--- src/rtl/operand_tile_buffer.sv ---
// Ping-pong operand tile buffer feeding the 2x2 systolic array operand muxes.
// Optional sticky overflow flag: define OPBUF_OVF_EN.
//
// Ports:
//   clk, rst                  clock and sync active-high reset
//   flush                     discard all buffered and partial tiles
//   in_valid/in_data/in_ready host byte stream, 8 bytes per tile (w0..w3, x0..x3)
//   tile_valid/tile_take      read bank holds a full tile / release it
//   a0_sel,a1_sel,b0_sel,b1_sel,transpose  operand routing from control unit
//   a0,a1,b0,b1               signed operands, zero when no tile is valid
//   ovf_err                   sticky drop flag (tied low unless OPBUF_OVF_EN)
module operand_tile_buffer #(
    parameter int DATA_W = 8
) (
    input  logic                     clk,
    input  logic                     rst,
    input  logic                     flush,
    input  logic                     in_valid,
    input  logic signed [DATA_W-1:0] in_data,
    output logic                     in_ready,
    output logic                     tile_valid,
    input  logic                     tile_take,
    input  logic [1:0]               a0_sel,
    input  logic [1:0]               a1_sel,
    input  logic [1:0]               b0_sel,
    input  logic [1:0]               b1_sel,
    input  logic                     transpose,
    output logic signed [DATA_W-1:0] a0,
    output logic signed [DATA_W-1:0] a1,
    output logic signed [DATA_W-1:0] b0,
    output logic signed [DATA_W-1:0] b1,
    output logic                     ovf_err
);

    logic [DATA_W-1:0] r_bank [0:1][0:7];
    logic              r_wr_bank;
    logic              r_rd_bank;
    logic [2:0]        r_wr_ptr;
    logic [1:0]        r_full;

    logic              w_accept;
    logic              w_release;
    logic              w_last;
    logic [1:0]        w_full_nxt;

    assign in_ready   = !r_full[r_wr_bank];
    assign tile_valid = r_full[r_rd_bank];
    assign w_accept   = in_valid && in_ready;
    assign w_release  = tile_take && tile_valid;
    assign w_last     = (r_wr_ptr == 3'd7);

    // Write and read banks never coincide while both events fire,
    // so set and clear can be applied independently.
    always_comb begin
        w_full_nxt = r_full;
        if (w_accept && w_last) begin
            w_full_nxt[r_wr_bank] = 1'b1;
        end
        if (w_release) begin
            w_full_nxt[r_rd_bank] = 1'b0;
        end
    end

    always_ff @(posedge clk) begin
        if (rst || flush) begin
            r_wr_bank <= 1'b0;
            r_rd_bank <= 1'b0;
            r_wr_ptr  <= 3'd0;
            r_full    <= 2'b00;
        end else begin
            r_full <= w_full_nxt;
            if (w_accept) begin
                r_wr_ptr <= r_wr_ptr + 3'd1;
                if (w_last) begin
                    r_wr_bank <= ~r_wr_bank;
                end
            end
            if (w_release) begin
                r_rd_bank <= ~r_rd_bank;
            end
        end
    end

    // Bank storage is never cleared; validity is tracked by r_full only.
    always_ff @(posedge clk) begin
        if (w_accept && !rst && !flush) begin
            r_bank[r_wr_bank][r_wr_ptr] <= in_data;
        end
    end

    logic [DATA_W-1:0] w_w0, w_w1, w_w2, w_w3;
    logic [DATA_W-1:0] w_x0, w_x1, w_x2, w_x3;

    assign w_w0 = r_bank[r_rd_bank][0];
    assign w_w1 = r_bank[r_rd_bank][1];
    assign w_w2 = r_bank[r_rd_bank][2];
    assign w_w3 = r_bank[r_rd_bank][3];
    assign w_x0 = r_bank[r_rd_bank][4];
    assign w_x1 = r_bank[r_rd_bank][5];
    assign w_x2 = r_bank[r_rd_bank][6];
    assign w_x3 = r_bank[r_rd_bank][7];

    always_comb begin
        a0 = '0;
        a1 = '0;
        b0 = '0;
        b1 = '0;
        if (tile_valid) begin
            case (a0_sel)
                2'd0:    a0 = w_w0;
                2'd1:    a0 = w_w1;
                default: a0 = '0;
            endcase
            case (a1_sel)
                2'd0:    a1 = w_w2;
                2'd1:    a1 = w_w3;
                default: a1 = '0;
            endcase
            // transpose swaps which of x1/x2 reaches each column
            case (b0_sel)
                2'd0:    b0 = w_x0;
                2'd1:    b0 = transpose ? w_x2 : w_x1;
                default: b0 = '0;
            endcase
            case (b1_sel)
                2'd0:    b1 = transpose ? w_x1 : w_x2;
                2'd1:    b1 = w_x3;
                default: b1 = '0;
            endcase
        end
    end

`ifdef OPBUF_OVF_EN
    logic r_ovf_err;

    always_ff @(posedge clk) begin
        if (rst) begin
            r_ovf_err <= 1'b0;
        end else if (in_valid && !in_ready && !flush) begin
            r_ovf_err <= 1'b1;
        end
    end

    assign ovf_err = r_ovf_err;
`else
    assign ovf_err = 1'b0;
`endif

endmodule

--- config.mk ---
export PLATFORM = asap7
export DESIGN_NAME = operand_tile_buffer
export DESIGN_NICKNAME = d
export VERILOG_FILES = /design/src/rtl/operand_tile_buffer.sv
export SDC_FILE = /design/constraint.sdc
export NUM_CORES = 1
export LEC_CHECK = 0
export BUFFER_PORTS_ARGS = -buffer_cell BUFx2_ASAP7_75t_R
export CORE_UTILIZATION = 63
export CORNER = TC
export DETAILED_ROUTE_END_ITERATION = 8
export PLACE_DENSITY = 0.85
export SYNTH_ARGS = -nofsm -noshare
export SYNTH_HDL_FRONTEND = slang
export SYNTH_SLANG_ARGS = --single-unit
--- constraint.sdc ---
# times in ps, capacitances in fF
create_clock -name clk -period 440 [get_ports clk]
set_clock_uncertainty 15 [all_clocks]
set_input_delay 22 -clock clk [delete_from_list [all_inputs] [get_ports clk]]
set_output_delay 22 -clock clk [all_outputs]
set_load 5 [all_outputs]
==> results of run 1 <==
-- synth_stat cells (6+ instances only) --
| cell type | number | area, sq um |
|---|---|---|
| BUFx6f_ASAP7_75t_R | 7 | 1.02 |
| BUFx3_ASAP7_75t_R | 15 | 1.31 |
| OR4x1_ASAP7_75t_R | 33 | 3.37 |
| AND2x2_ASAP7_75t_R | 11 | 0.962 |
| OA21x2_ASAP7_75t_R | 74 | 7.55 |
| AND3x1_ASAP7_75t_R | 22 | 1.92 |
| AO21x1_ASAP7_75t_R | 55 | 4.81 |
| BUFx2_ASAP7_75t_R | 44 | 3.21 |
| OR3x1_ASAP7_75t_R | 6 | 0.525 |
| OA211x2_ASAP7_75t_R | 46 | 5.37 |
| OAI21x1_ASAP7_75t_R | 7 | 0.816 |
| AO32x1_ASAP7_75t_R | 8 | 0.933 |
| INVx1_ASAP7_75t_R | 85 | 3.72 |
| AOI21x1_ASAP7_75t_R | 62 | 7.23 |
| AND4x1_ASAP7_75t_R | 67 | 6.84 |
| INVx2_ASAP7_75t_R | 6 | 0.350 |
| DFFHQNx1_ASAP7_75t_R | 136 | 39.7 |
| NAND2x1_ASAP7_75t_R | 67 | 5.86 |
| NOR2x1_ASAP7_75t_R | 16 | 1.40 |
-- registers in the layout, summed over array words and instances (netlist names), named ones only --
name	cells
r_bank	128
r_wr_bank	1
r_rd_bank	1
r_wr_ptr	3
r_full	2
-- critical path, delay by kind of cell (launching register included) --
kind | cells | cell delay (ps)
DFF | 1 | 88
buffers and inverters | 2 | 71
and+or+nand+nor | 2 | 59
AOI/OAI and AO/OA | 2 | 56
-- metrics by stage --
stage               cell area, sq um  util, %  total power, mW  instances  setup WS, ps
floorplan                        103        -            0.461        801           186
global placement                 105     64.7            0.469        889           106
detailed placement               105     64.7            0.471        889          96.4
CTS                              112     69.2            0.809        955          11.8
global route                     113     69.7            0.826        964          9.24
finish                           113     69.7            0.811        964          11.9
-- cells by family (layout without fill, tap and decap cells) --
group / after synthesis / in the layout
other cells: 1 / 1
compound gates: 260 / 260
buf+inv: 162 / 231
flops: 136 / 136
simple gates: 242 / 242
-- cell type report --
| type | count | area (sq um) | area share, % |
|---|---|---|---|
| Sequential cell | 136 | 39.7 | 35.2 |
| Clock buffer | 30 | 4.67 | 4.14 |
| Multi-Input combinational cell | 502 | 53.0 | 47.0 |
| Timing Repair Buffer | 108 | 8.31 | 7.38 |
| Tap cell | 94 | 2.74 | 2.43 |
| Tie cell | 1 | 0.0437 | 0.0388 |
| Clock inverter | 2 | 0.146 | 0.129 |
| Inverter | 91 | 4.07 | 3.61 |
-- layer usage --
| metal | track usage (%) | vias up | share of wire (%) |
|---|---|---|---|
| M5 | 3.92 | 0 | 3.6 |
| M7 | 0 | - | 0 |
| M1 | - | 2954 | - |
| M3 | 27.8 | 596 | 52 |
| M4 | 3.40 | 82 | 12 |
| M6 | 0 | 0 | 0 |
| M2 | 28.0 | 4141 | 32 |
-- final timing paths --
check / from / end / slack (ps) / cells past startpoint
worst max-delay path: flop / b0[1] / 12 / 6
worst min-delay path: in_data[7] / r_bank[1][15] / 2 / 4
worst max register to register: r_wr_bank / r_bank[0][1] / 75 / 5
worst min register to register: r_bank[1][25] / r_bank[1][25] / 39 / 1
-- power by group through the flow --
stage / logic (mW) / registers (mW) / clock network, mW
3_3_place_gp: 0.0596 / 0.410 / 0
5_1_grt: 0.0695 / 0.400 / 0.357
4_1_cts: 0.0661 / 0.400 / 0.343
2_1_floorplan: 0.0527 / 0.408 / 0
6_report: 0.0672 / 0.400 / 0.344
3_5_place_dp: 0.0605 / 0.410 / 0
-- repair_timing --
action | 4_1_cts | 5_1_grt
setup endpoints to repair | 0 | 1
setup buffers | 0 | 8
hold endpoints to repair | 86 | 1
hold buffers | 34 | 1
==> impl_results.md, run 1 <==
* Run status: finished, final reports clean
* CP max-delay cell: DFFHQNx3_ASAP7_75t_R
* GR Overflow Total at 0
* Endpoint required time on the critical path at 403 ps
* # port buffers at 55
* Number of buffers inserted during clock tree synthesis at 17
* Top library cells by usage in the layout, fill and taps aside: DFFHQNx1_ASAP7_75t_R (135), BUFx2_ASAP7_75t_R (97), INVx1_ASAP7_75t_R (85)
* Detailed-route DRC error count at 0
* Highest ir drop seen on vdd at 0.00257 V
* Top fanout value on the critical path at 44
* Post-cts gate resize count at 0
* Number of nets produced by synthesis at 823
* Number of cells produced by synthesis at 801
* Power density over the cells at 7200 mW/mm^2
* TritonCTS clock tree: built
* H-tree depth reported by CTS at 4
* Height of the die at 14.8 microns
* Clock tree root driver cell: BUFx4_ASAP7_75t_R
* Commonest register cell after synthesis: DFFHQNx1_ASAP7_75t_R
* Floorplan die area at 219 sq um
* Reported leakage power at 111 nW
* Number of flip-flops and latches in the synthesized netlist at 136
* Area fraction in and, or, nand and nor cells after synthesis at 24.3%
* Final count of negative-setup-slack endpoints at 0
* Clock transition at path regs at 14 ps
* Later-pin clock latency in the skew report at 85 ps
* Unrepaired setup endpoints after global routing: no
* Syn Std Cell Area at 103 sq um
* Global-route wire length before repair at 3.52 mm
* Number of primary I/O pins at 57
* Post-synthesis to final-layout area growth at 9.34%
* Placer's final routability congestion estimate at 0.638
* Number of global-route vias before repair at 6,985
* Kind of launch point of the worst setup path: flop
* Cell internal power dissipation at 0.626 mW
* Amount of wire on M4 after detailed routing at 283 microns
* Starting density of the core at 63.7%
* FILL cells at 776
* Detail-routed net length per standard cell at 2.39 microns
* Slew of the pin with the lowest slew margin at 157 ps
* Arrival time reported for the critical path endpoint at 391 ps
* Aggregate negative setup slack at 0 ps
* Antenna cells at 0
* Count of final max-slew check failures at 0
* Horiz. Die Dim at 14.8 microns
* Number of standard-cell rows in the floorplan at 47
* Post-synthesis sequential area ratio at 38.5%
* Proportion of power drawn by flip-flops and latches at 49.3%
* Ordered cell list for the critical path: BUFx6f > OR2x2 > OAI21x1 > AO222x2 > AND2x2 > BUFx2
* Part of the cycle the worst path needs at 97.3%
* Minimum clock period at 428 ps
* Post-route M2 wirelength at 728 microns
* Type of destination of the critical path: output port
* Core area at 162 sq um
* Smallest hold slack at 2.44 ps
* Violation count after the first detailed-routing iteration at 201
* HP Class: input pin to flop
* Syn. warnings at 1
* Number of search-and-repair iterations in the first detailed-routing pass at 4
* Main combinational cell family by area after synthesis: compound AO/OA/AOI/OAI gates
* Hold Fails Final Rpt at 0
* Share of cells above drive strength 1 at 33.9%
* Number of distinct standard cells referenced by the synthesized netlist at 34
* Switching power of the nets at 0.184 mW
* Number of nets still failing antenna checks after routing at 0
* Part of the power in combinational logic at 8.3%
* Overall fraction of global-route tracks in use at 13.0%
* DP HPWL at 1.57 mm
* Synthesized area per cell at 0.129 sq um
* Proportion of register bits with asynchronous set or reset after synthesis at 0%
* M3 Routed Length at 1.20 mm
* Clock tree buffer depth at 2
* Max-cap violations at 0
* Post-synthesis compound-gate area fraction at 27.2%
* Slew Limit Headroom at 50.9%
* Adder-cell share of the synthesized area at 0%
* Maximum cell stage delay along the critical path at 88 ps
* Total routed wirelength at 2.30 mm
* Routed via count at 7,773
* Clock Sink Count at 136
* Clk network pwr share at 42.4%
* Sw Ratio at 22.7%
* Count of nets after finishing at 879
* Via-per-instance ratio at 8.06
* Category of the critical setup timing path: flop to output port
* Fmax at 2.34 GHz
* Leading cell type in the layout, fill and taps excluded: DFFHQNx1_ASAP7_75t_R
* Xor/xnor cell area share of the yosys netlist at 0%
* Pin count of the biggest net entering global routing at 46
(Power assumes the default switching activity.)
==> run 2, diff against run 1 <==
--- a/config.mk
+++ b/config.mk
@@ -6,10 +6,11 @@
 export NUM_CORES = 1
 export LEC_CHECK = 0
 export BUFFER_PORTS_ARGS = -buffer_cell BUFx2_ASAP7_75t_R
-export CORE_UTILIZATION = 63
+export CORE_ASPECT_RATIO = 0.9
+export CORE_UTILIZATION = 55
 export CORNER = TC
 export DETAILED_ROUTE_END_ITERATION = 8
-export PLACE_DENSITY = 0.85
+export PLACE_DENSITY = 0.78
 export SYNTH_ARGS = -nofsm -noshare
 export SYNTH_HDL_FRONTEND = slang
 export SYNTH_SLANG_ARGS = --single-unit
==> constraint.sdc (replaced) <==
# times in ps, capacitances in fF
create_clock -name clk -period 390 [get_ports clk]
set_clock_uncertainty 15 [all_clocks]
set_input_delay 19.5 -clock clk [delete_from_list [all_inputs] [get_ports clk]]
set_output_delay 19.5 -clock clk [all_outputs]
set_load 5 [all_outputs]
==> run 2 against run 1 <==
Compared with the run above:
- register-to-register slack lost 24 ps
- via count grew 1.8%
- hold slack gained 2.0 ps
- worst setup slack lost 0.31 ps
- wire length grew 4.9%
- critical path depth is the same
- sequential power grew 12%
- combinational power grew 15%
- largest cell class unchanged
==> impl_results.md, run 2 (synthesized netlist as in run 1, its figures left out) <==
* Run status: finished, final reports clean (unchanged)
* Setup slack after placement at 72.6 ps (was 96.4 ps)
* Violation count after the first detailed-routing iteration at 338 (was 201)
* Post-route cell area at 115 sq um (was 113 sq um)
* Fin util at 62.8% (was 69.7%)
* Unrepaired setup endpoints after global routing: no (unchanged)
* Overall fraction of global-route tracks in use at 11.8% (was 13.0%)
* Count of nets after finishing at 887 (was 879)
* Clock tree root driver cell: BUFx4_ASAP7_75t_R (unchanged)
* HP Class: input pin to flop (unchanged)
* Clock transition at path regs at 15 ps (was 14 ps)
* Number of global-route vias before repair at 7,055 (was 6,985)
* Starting density of the core at 56.5% (was 63.7%)
* Share of cells above drive strength 1 at 34.6% (was 33.9%)
* Slew of the pin with the lowest slew margin at 153 ps (was 157 ps)
* Detail-routed net length per standard cell at 2.48 microns (was 2.39 microns)
* DP HPWL at 1.60 mm (was 1.57 mm)
* Category of the critical setup timing path: flop to output port (unchanged)
* Top fanout value on the critical path at 33 (was 44)
* Count of final max-slew check failures at 0 (unchanged)
* Clock Sink Count at 136 (unchanged)
* Number of primary I/O pins at 57 (unchanged)
* Height of the die at 15.0 microns (was 14.8 microns)
* Final setup margin at 11.5 ps (was 11.9 ps)
* Placement Cell Area at 105 sq um (about the same)
* Fmax at 2.64 GHz
* Reported leakage power at 114 nW (was 111 nW)
* Clock tree buffer depth at 2 (unchanged)
* TritonCTS clock tree: built (unchanged)
* # port buffers at 55 (unchanged)
* Antenna cells at 0 (unchanged)
* Top library cells by usage in the layout, fill and taps aside: DFFHQNx1_ASAP7_75t_R (134), BUFx2_ASAP7_75t_R (98), INVx1_ASAP7_75t_R (85) (was DFFHQNx1_ASAP7_75t_R (135), BUFx2_ASAP7_75t_R (97), INVx1_ASAP7_75t_R (85))
* Register ranked first by flip-flop count: r_bank (unchanged)
* Kind of launch point of the worst setup path: flop (unchanged)
* Highest ir drop seen on vdd at 0.00385 V (was 0.00257 V)
* H-tree depth reported by CTS at 4 (unchanged)
* Part of the cycle the worst path needs at 97.0%
* Horiz. Die Dim at 16.4 microns (was 14.8 microns)
* Leading cell type in the layout, fill and taps excluded: DFFHQNx1_ASAP7_75t_R (unchanged)
* Detailed-route DRC error count at 0 (unchanged)
* Placer's final routability congestion estimate at 0.659 (was 0.638)
* Core area at 182 sq um (was 162 sq um)
* Pin count of the biggest net entering global routing at 39 (was 46)
* Later-pin clock latency in the skew report at 85 ps (about the same)
* Final count of negative-setup-slack endpoints at 0 (unchanged)
* Smallest hold slack at 4.48 ps (was 2.44 ps)
* Global-route wire length before repair at 3.64 mm (was 3.52 mm)
* Total routed wirelength at 2.41 mm (was 2.30 mm)
* Floorplan die area at 246 sq um (was 219 sq um)
* Max-cap violations at 0 (unchanged)
* Arrival time reported for the critical path endpoint at 344 ps (was 391 ps)
* Minimum clock period at 378 ps
* FILL cells at 922 (was 776)
* GR Overflow Total at 0 (unchanged)
* Post-synthesis to final-layout area growth at 11.2% (was 9.34%)
* Registers with the most flip-flops: r_bank: 128 flops, r_wr_ptr: 3 flops, r_full: 2 flops (unchanged)
* Power density over the cells at 8710 mW/mm^2 (was 7200 mW/mm^2)
* Number of standard-cell rows in the floorplan at 47 (unchanged)
* Flip-flop count of the largest register after layout at 128 (unchanged)
* Aggregate negative setup slack at 0 ps (unchanged)
* Endpoint required time on the critical path at 356 ps (was 403 ps)
* Number of search-and-repair iterations in the first detailed-routing pass at 4 (unchanged)
* Slew Limit Headroom at 52.1% (was 50.9%)
* Routed via count at 7,912 (was 7,773)
* Number of nets still failing antenna checks after routing at 0 (unchanged)
* Number of buffers inserted during clock tree synthesis at 17 (unchanged)
* Type of destination of the critical path: output port (unchanged)
* Via-per-instance ratio at 8.14 (was 8.06)
* Hold Fails Final Rpt at 0 (unchanged)
## run 2: cell count changes in the layout (fill, tap and decap cells not counted), sizes merged
cell / previous run / this run
BUF: 138 / 143
INV: 93 / 95
OA21: 74 / 75
## run 2: layout make-up
cell class | instances | area (sq um) | share of cell area (%)
flip-flops and latches | 136 | 39.7 | 34.7
repair buffers | 115 | 8.92 | 7.79
clock buffers | 28 | 5.50 | 4.80
multi-input cells | 503 | 53.1 | 46.4
clock inverters | 4 | 0.437 | 0.382
inverters | 91 | 4.08 | 3.56
well taps | 94 | 2.74 | 2.39
tie cells | 1 | 0.0437 | 0.0382
## run 2: layer usage
| layer | wire (microns) | track usage (%) | vias up |
|---|---|---|---|
| M7 | 0 | 0 | - |
| M6 | 3 | 0 | 0 |
| M5 | 96 | 4.15 | 4 |
| M4 | 276 | 3.04 | 93 |
| M3 | 1200 | 23.5 | 586 |
| M2 | 840 | 26.9 | 4256 |
| M1 | - | - | 2973 |
## run 2: worst paths after layout
| path | slack (ps) | from | to | cells past startpoint |
|---|---|---|---|---|
| worst min register to register | 39 | r_bank[0][3] | r_bank[0][3] | 1 |
| worst max-delay path | 12 | flop | a1[5] | 6 |
| worst min-delay path | 4 | rst | r_wr_bank | 5 |
| worst max register to register | 52 | r_wr_bank | r_bank[0][59] | 6 |
## run 2: power breakdown
group	switching, mW	internal (mW)	total (mW)
logic	0.0390	0.0379	0.0770
clock network	0.175	0.296	0.471
registers	0.0127	0.437	0.450
total	0.227	0.771	0.998
## run 2: through the flow
stage / std cells / power [mW]
2_1_floorplan: 801 / 0.520
3_3_place_gp: 894 / 0.530
3_5_place_dp: 894 / 0.531
4_1_cts: 971 / 0.997
5_1_grt: 972 / 1.01
6_report: 972 / 0.998
## run 2: timing repair
| action | CTS | global route |
|---|---|---|
| setup endpoints to repair | 19 | 8 |
| hold buffers | 41 | 0 |
| cloned | 0 | 1 |
| endpoints found under the hold margin | 83 | 0 |
| setup buffers | 4 | 0 |
| resized for setup | 2 | 2 |
## run 2: worst max-delay path, cell delays in order, from the launching register on
cell,delay (ps)
DFFHQNx3_ASAP7_75t_R,65
BUFx6f_ASAP7_75t_R,25
BUFx4f_ASAP7_75t_R,42
NAND2x1_ASAP7_75t_R,18
OA211x2_ASAP7_75t_R,41
OA21x2_ASAP7_75t_R,24
BUFx2_ASAP7_75t_R,27
==> run 3, diff against run 2 <==
--- a/config.mk
+++ b/config.mk
@@ -7,10 +7,9 @@
 export LEC_CHECK = 0
 export BUFFER_PORTS_ARGS = -buffer_cell BUFx2_ASAP7_75t_R
 export CORE_ASPECT_RATIO = 0.9
-export CORE_UTILIZATION = 55
+export CORE_UTILIZATION = 40
 export CORNER = TC
 export DETAILED_ROUTE_END_ITERATION = 8
-export PLACE_DENSITY = 0.78
 export SYNTH_ARGS = -nofsm -noshare
 export SYNTH_HDL_FRONTEND = slang
 export SYNTH_SLANG_ARGS = --single-unit
==> constraint.sdc (replaced) <==
# times in ps, capacitances in fF
create_clock -name clk -period 390 [get_ports clk]
set_clock_uncertainty 15 [all_clocks]
set_input_delay 78 -clock clk [delete_from_list [all_inputs] [get_ports clk]]
set_output_delay 78 -clock clk [all_outputs]
set_load 5 [all_outputs]
==> run 3 against run 2 <==
Compared with the run above:
- the run now ends with setup timing unresolved
- wire length rose by 6.8%
- register-to-register slack better by 20 ps
- first-iteration DRC count is 39% lower
- largest power group unchanged
==> impl_results.md, run 3 (synthesized netlist as in run 1, its figures left out) <==
* Run status: complete, but fails checks (was finished, final reports clean)
* Failing checks: setup timing
* Clock Sink Count at 136 (unchanged)
* Number of search-and-repair iterations in the first detailed-routing pass at 4 (unchanged)
* HP Class: input pin to flop (unchanged)
* DP HPWL at 1.67 mm (was 1.60 mm)
* Floorplan die area at 326 sq um (was 246 sq um)
* Clock tree root driver cell: BUFx4_ASAP7_75t_R (unchanged)
* Hold Fails Final Rpt at 0 (unchanged)
* Leading cell type in the layout, fill and taps excluded: DFFHQNx1_ASAP7_75t_R (unchanged)
* Total routed wirelength at 2.58 mm (was 2.41 mm)
* Via-per-instance ratio at 7.97 (was 8.14)
* Sequential Area at 39.7 sq um (unchanged)
* Beginning of the worst register-to-register path: r_full[0] (was r_wr_bank)
* End point of the most critical hold path: r_rd_bank (was r_wr_bank)
* Fin util at 46.2% (was 62.8%)
* Aggregate negative setup slack at -792 ps (was 0 ps)
* M2 Use GR at 23.0% (was 26.9%)
* Register ranked first by flip-flop count: r_bank (unchanged)
* Worst R2R Setup Slack at 72 ps (was 52 ps)
* Slew of the pin with the lowest slew margin at 146 ps (was 153 ps)
* Top library cells by usage in the layout, fill and taps aside: DFFHQNx1_ASAP7_75t_R (134), INVx1_ASAP7_75t_R (85), OA21x2_ASAP7_75t_R (75) (was DFFHQNx1_ASAP7_75t_R (134), BUFx2_ASAP7_75t_R (98), INVx1_ASAP7_75t_R (85))
* Number of buffers inserted during clock tree synthesis at 17 (unchanged)
* Detail-routed net length per standard cell at 2.67 microns (was 2.48 microns)
* Depth of the worst register-to-register path at 6 (unchanged)
* Number of nets still failing antenna checks after routing at 0 (unchanged)
* Fmax at 2.38 GHz (was 2.64 GHz)
* Pin count of the biggest net entering global routing at 54 (was 39)
* Post-synthesis to final-layout area growth at 14.2% (was 11.2%)
* Flip-flop count of the largest register after layout at 128 (unchanged)
* Number of standard-cell rows in the floorplan at 56 (was 47)
* Category of the critical setup timing path: flop to output port (unchanged)
* Minimum clock period at 419 ps (was 378 ps)
* Antenna cells at 0 (unchanged)
* Post-route cell area at 118 sq um (was 115 sq um)
* Highest ir drop seen on vdd at 0.00254 V (was 0.00385 V)
* Height of the die at 17.2 microns (was 15.0 microns)
* Most heavily used metal layer in global routing: M2 (unchanged)
* Arrival time reported for the critical path endpoint at 326 ps (was 344 ps)
* Final setup margin at -29.4 ps (was 11.5 ps)
* Later-pin clock latency in the skew report at 83 ps (was 85 ps)
* Placement Cell Area at 106 sq um (was 105 sq um)
* Share of cells above drive strength 1 at 33.4% (was 34.6%)
* Registers with the most flip-flops: r_bank: 128 flops, r_wr_ptr: 3 flops, r_full: 2 flops (unchanged)
* Core area at 255 sq um (was 182 sq um)
* Endpoint required time on the critical path at 297 ps (was 356 ps)
* Final count of negative-setup-slack endpoints at 32 (was 0)
* Count of nets after finishing at 861 (was 887)
* Type of destination of the critical path: output port (unchanged)
* Multi-input gate area in the final layout at 53.7 sq um (was 53.1 sq um)
* Kind of launch point of the worst setup path: flop (unchanged)
* Number of global-route vias before repair at 6,583 (was 7,055)
* Max-cap violations at 0 (unchanged)
* Top fanout value on the critical path at 6 (was 33)
* Source of the worst hold timing path: tile_take (was rst)
* Unrepaired setup endpoints after global routing: yes (was no)
* Part of the cycle the worst path needs at 108% (was 97.0%)
* Reported leakage power at 128 nW (was 114 nW)
* Clock transition at path regs at 16 ps (was 15 ps)
* Placer's final routability congestion estimate at 0.558 (was 0.659)
* Count of final max-slew check failures at 0 (unchanged)
* Global-route wire length before repair at 3.81 mm (was 3.64 mm)
* GR M4 Demand/Resource at 2.56% (was 3.04%)
* Power density over the cells at 8540 mW/mm^2 (was 8710 mW/mm^2)
* Violation count after the first detailed-routing iteration at 205 (was 338)
* Setup slack after placement at 45.1 ps (was 72.6 ps)
* Hold-critical path depth at 3 (was 5)
* Pwr Total at 1.01 mW (was 0.998 mW)
* Detailed-route DRC error count at 0 (unchanged)
* H-tree depth reported by CTS at 4 (unchanged)
* FILL cells at 1,268 (was 922)
* Routed via count at 7,679 (was 7,912)
* Number of primary I/O pins at 57 (unchanged)
* Reg-to-reg endpoint: r_bank[1][42] (was r_bank[0][59])
* GR Overflow Total at 0 (unchanged)
* Starting density of the core at 40.4% (was 56.5%)
* Clock tree buffer depth at 2 (unchanged)
* Slew Limit Headroom at 54.4% (was 52.1%)
* Overall fraction of global-route tracks in use at 9.50% (was 11.8%)
* GR M3 Demand/Resource at 19.1% (was 23.5%)
* Horiz. Die Dim at 18.9 microns (was 16.4 microns)
* TritonCTS clock tree: built (unchanged)
* # port buffers at 55 (unchanged)
==> run 3: cell types whose count changed in the layout (fill, tap and decap cells not counted), sizes merged <==
cell,previous run,this run
CKINVDC,0,1
INV,95,99
BUF,143,111
==> run 3: power by group <==
group | switching, mW | internal [mW] | total [mW]
sequential | 0.0128 | 0.437 | 0.449
clock | 0.186 | 0.298 | 0.484
combinational | 0.0378 | 0.0336 | 0.0714
==> run 3: worst max path at each step <==
stage	depth (start not counted)	endpoint	startpoint
floorplan	5	a1[2]	flop
finish	6	b1[2]	flop
global placement	4	a1[2]	flop
global route	7	b0[5]	flop
CTS	7	b0[5]	flop
detailed placement	4	a1[2]	flop
==> run 3: routing by layer <==
metal,vias to the layer above,wire [microns]
M7,-,0
M6,0,0
M5,0,37
M4,50,218
M3,453,1280
M2,4257,1040
M1,2919,-
==> run 3: stage by stage <==
stage,std cells,hold slack [ps]
2_1_floorplan,801,36.0
3_3_place_gp,913,38.4
3_5_place_dp,913,39.1
4_1_cts,963,13.4
5_1_grt,963,12.0
6_report,963,14.8
==> run 3: worst max-delay path, cell delays in order (launching register included) <==
cell and delay [ps]:
DFFHQNx3_ASAP7_75t_R 82, BUFx6f_ASAP7_75t_R 29, BUFx16f_ASAP7_75t_R 21, OA21x2_ASAP7_75t_R 26, AO222x2_ASAP7_75t_R 44, AND2x4_ASAP7_75t_R 20, BUFx6f_ASAP7_75t_R 19
==> run 3: what timing repair did <==
action | 4_1_cts | 5_1_grt
setup endpoints to repair | 33 | 32
pin swaps | 12 | 5
hold buffers | 0 | 0
gates resized for setup | 90 | 8
setup buffers | 10 | 0
cloned | 9 | 0
==> run 3: final cells by class <==
class                           count  share of cell area [%]
Multi-Input combinational cell    503                    45.6
Clock buffer                       22                    4.45
Tie cell                            1                  0.0372
Clock inverter                      9                   0.892
Timing Repair Buffer               89                    9.08
Inverter                           91                    3.47
Tap cell                          112                    2.77
Sequential cell                   136                    33.7
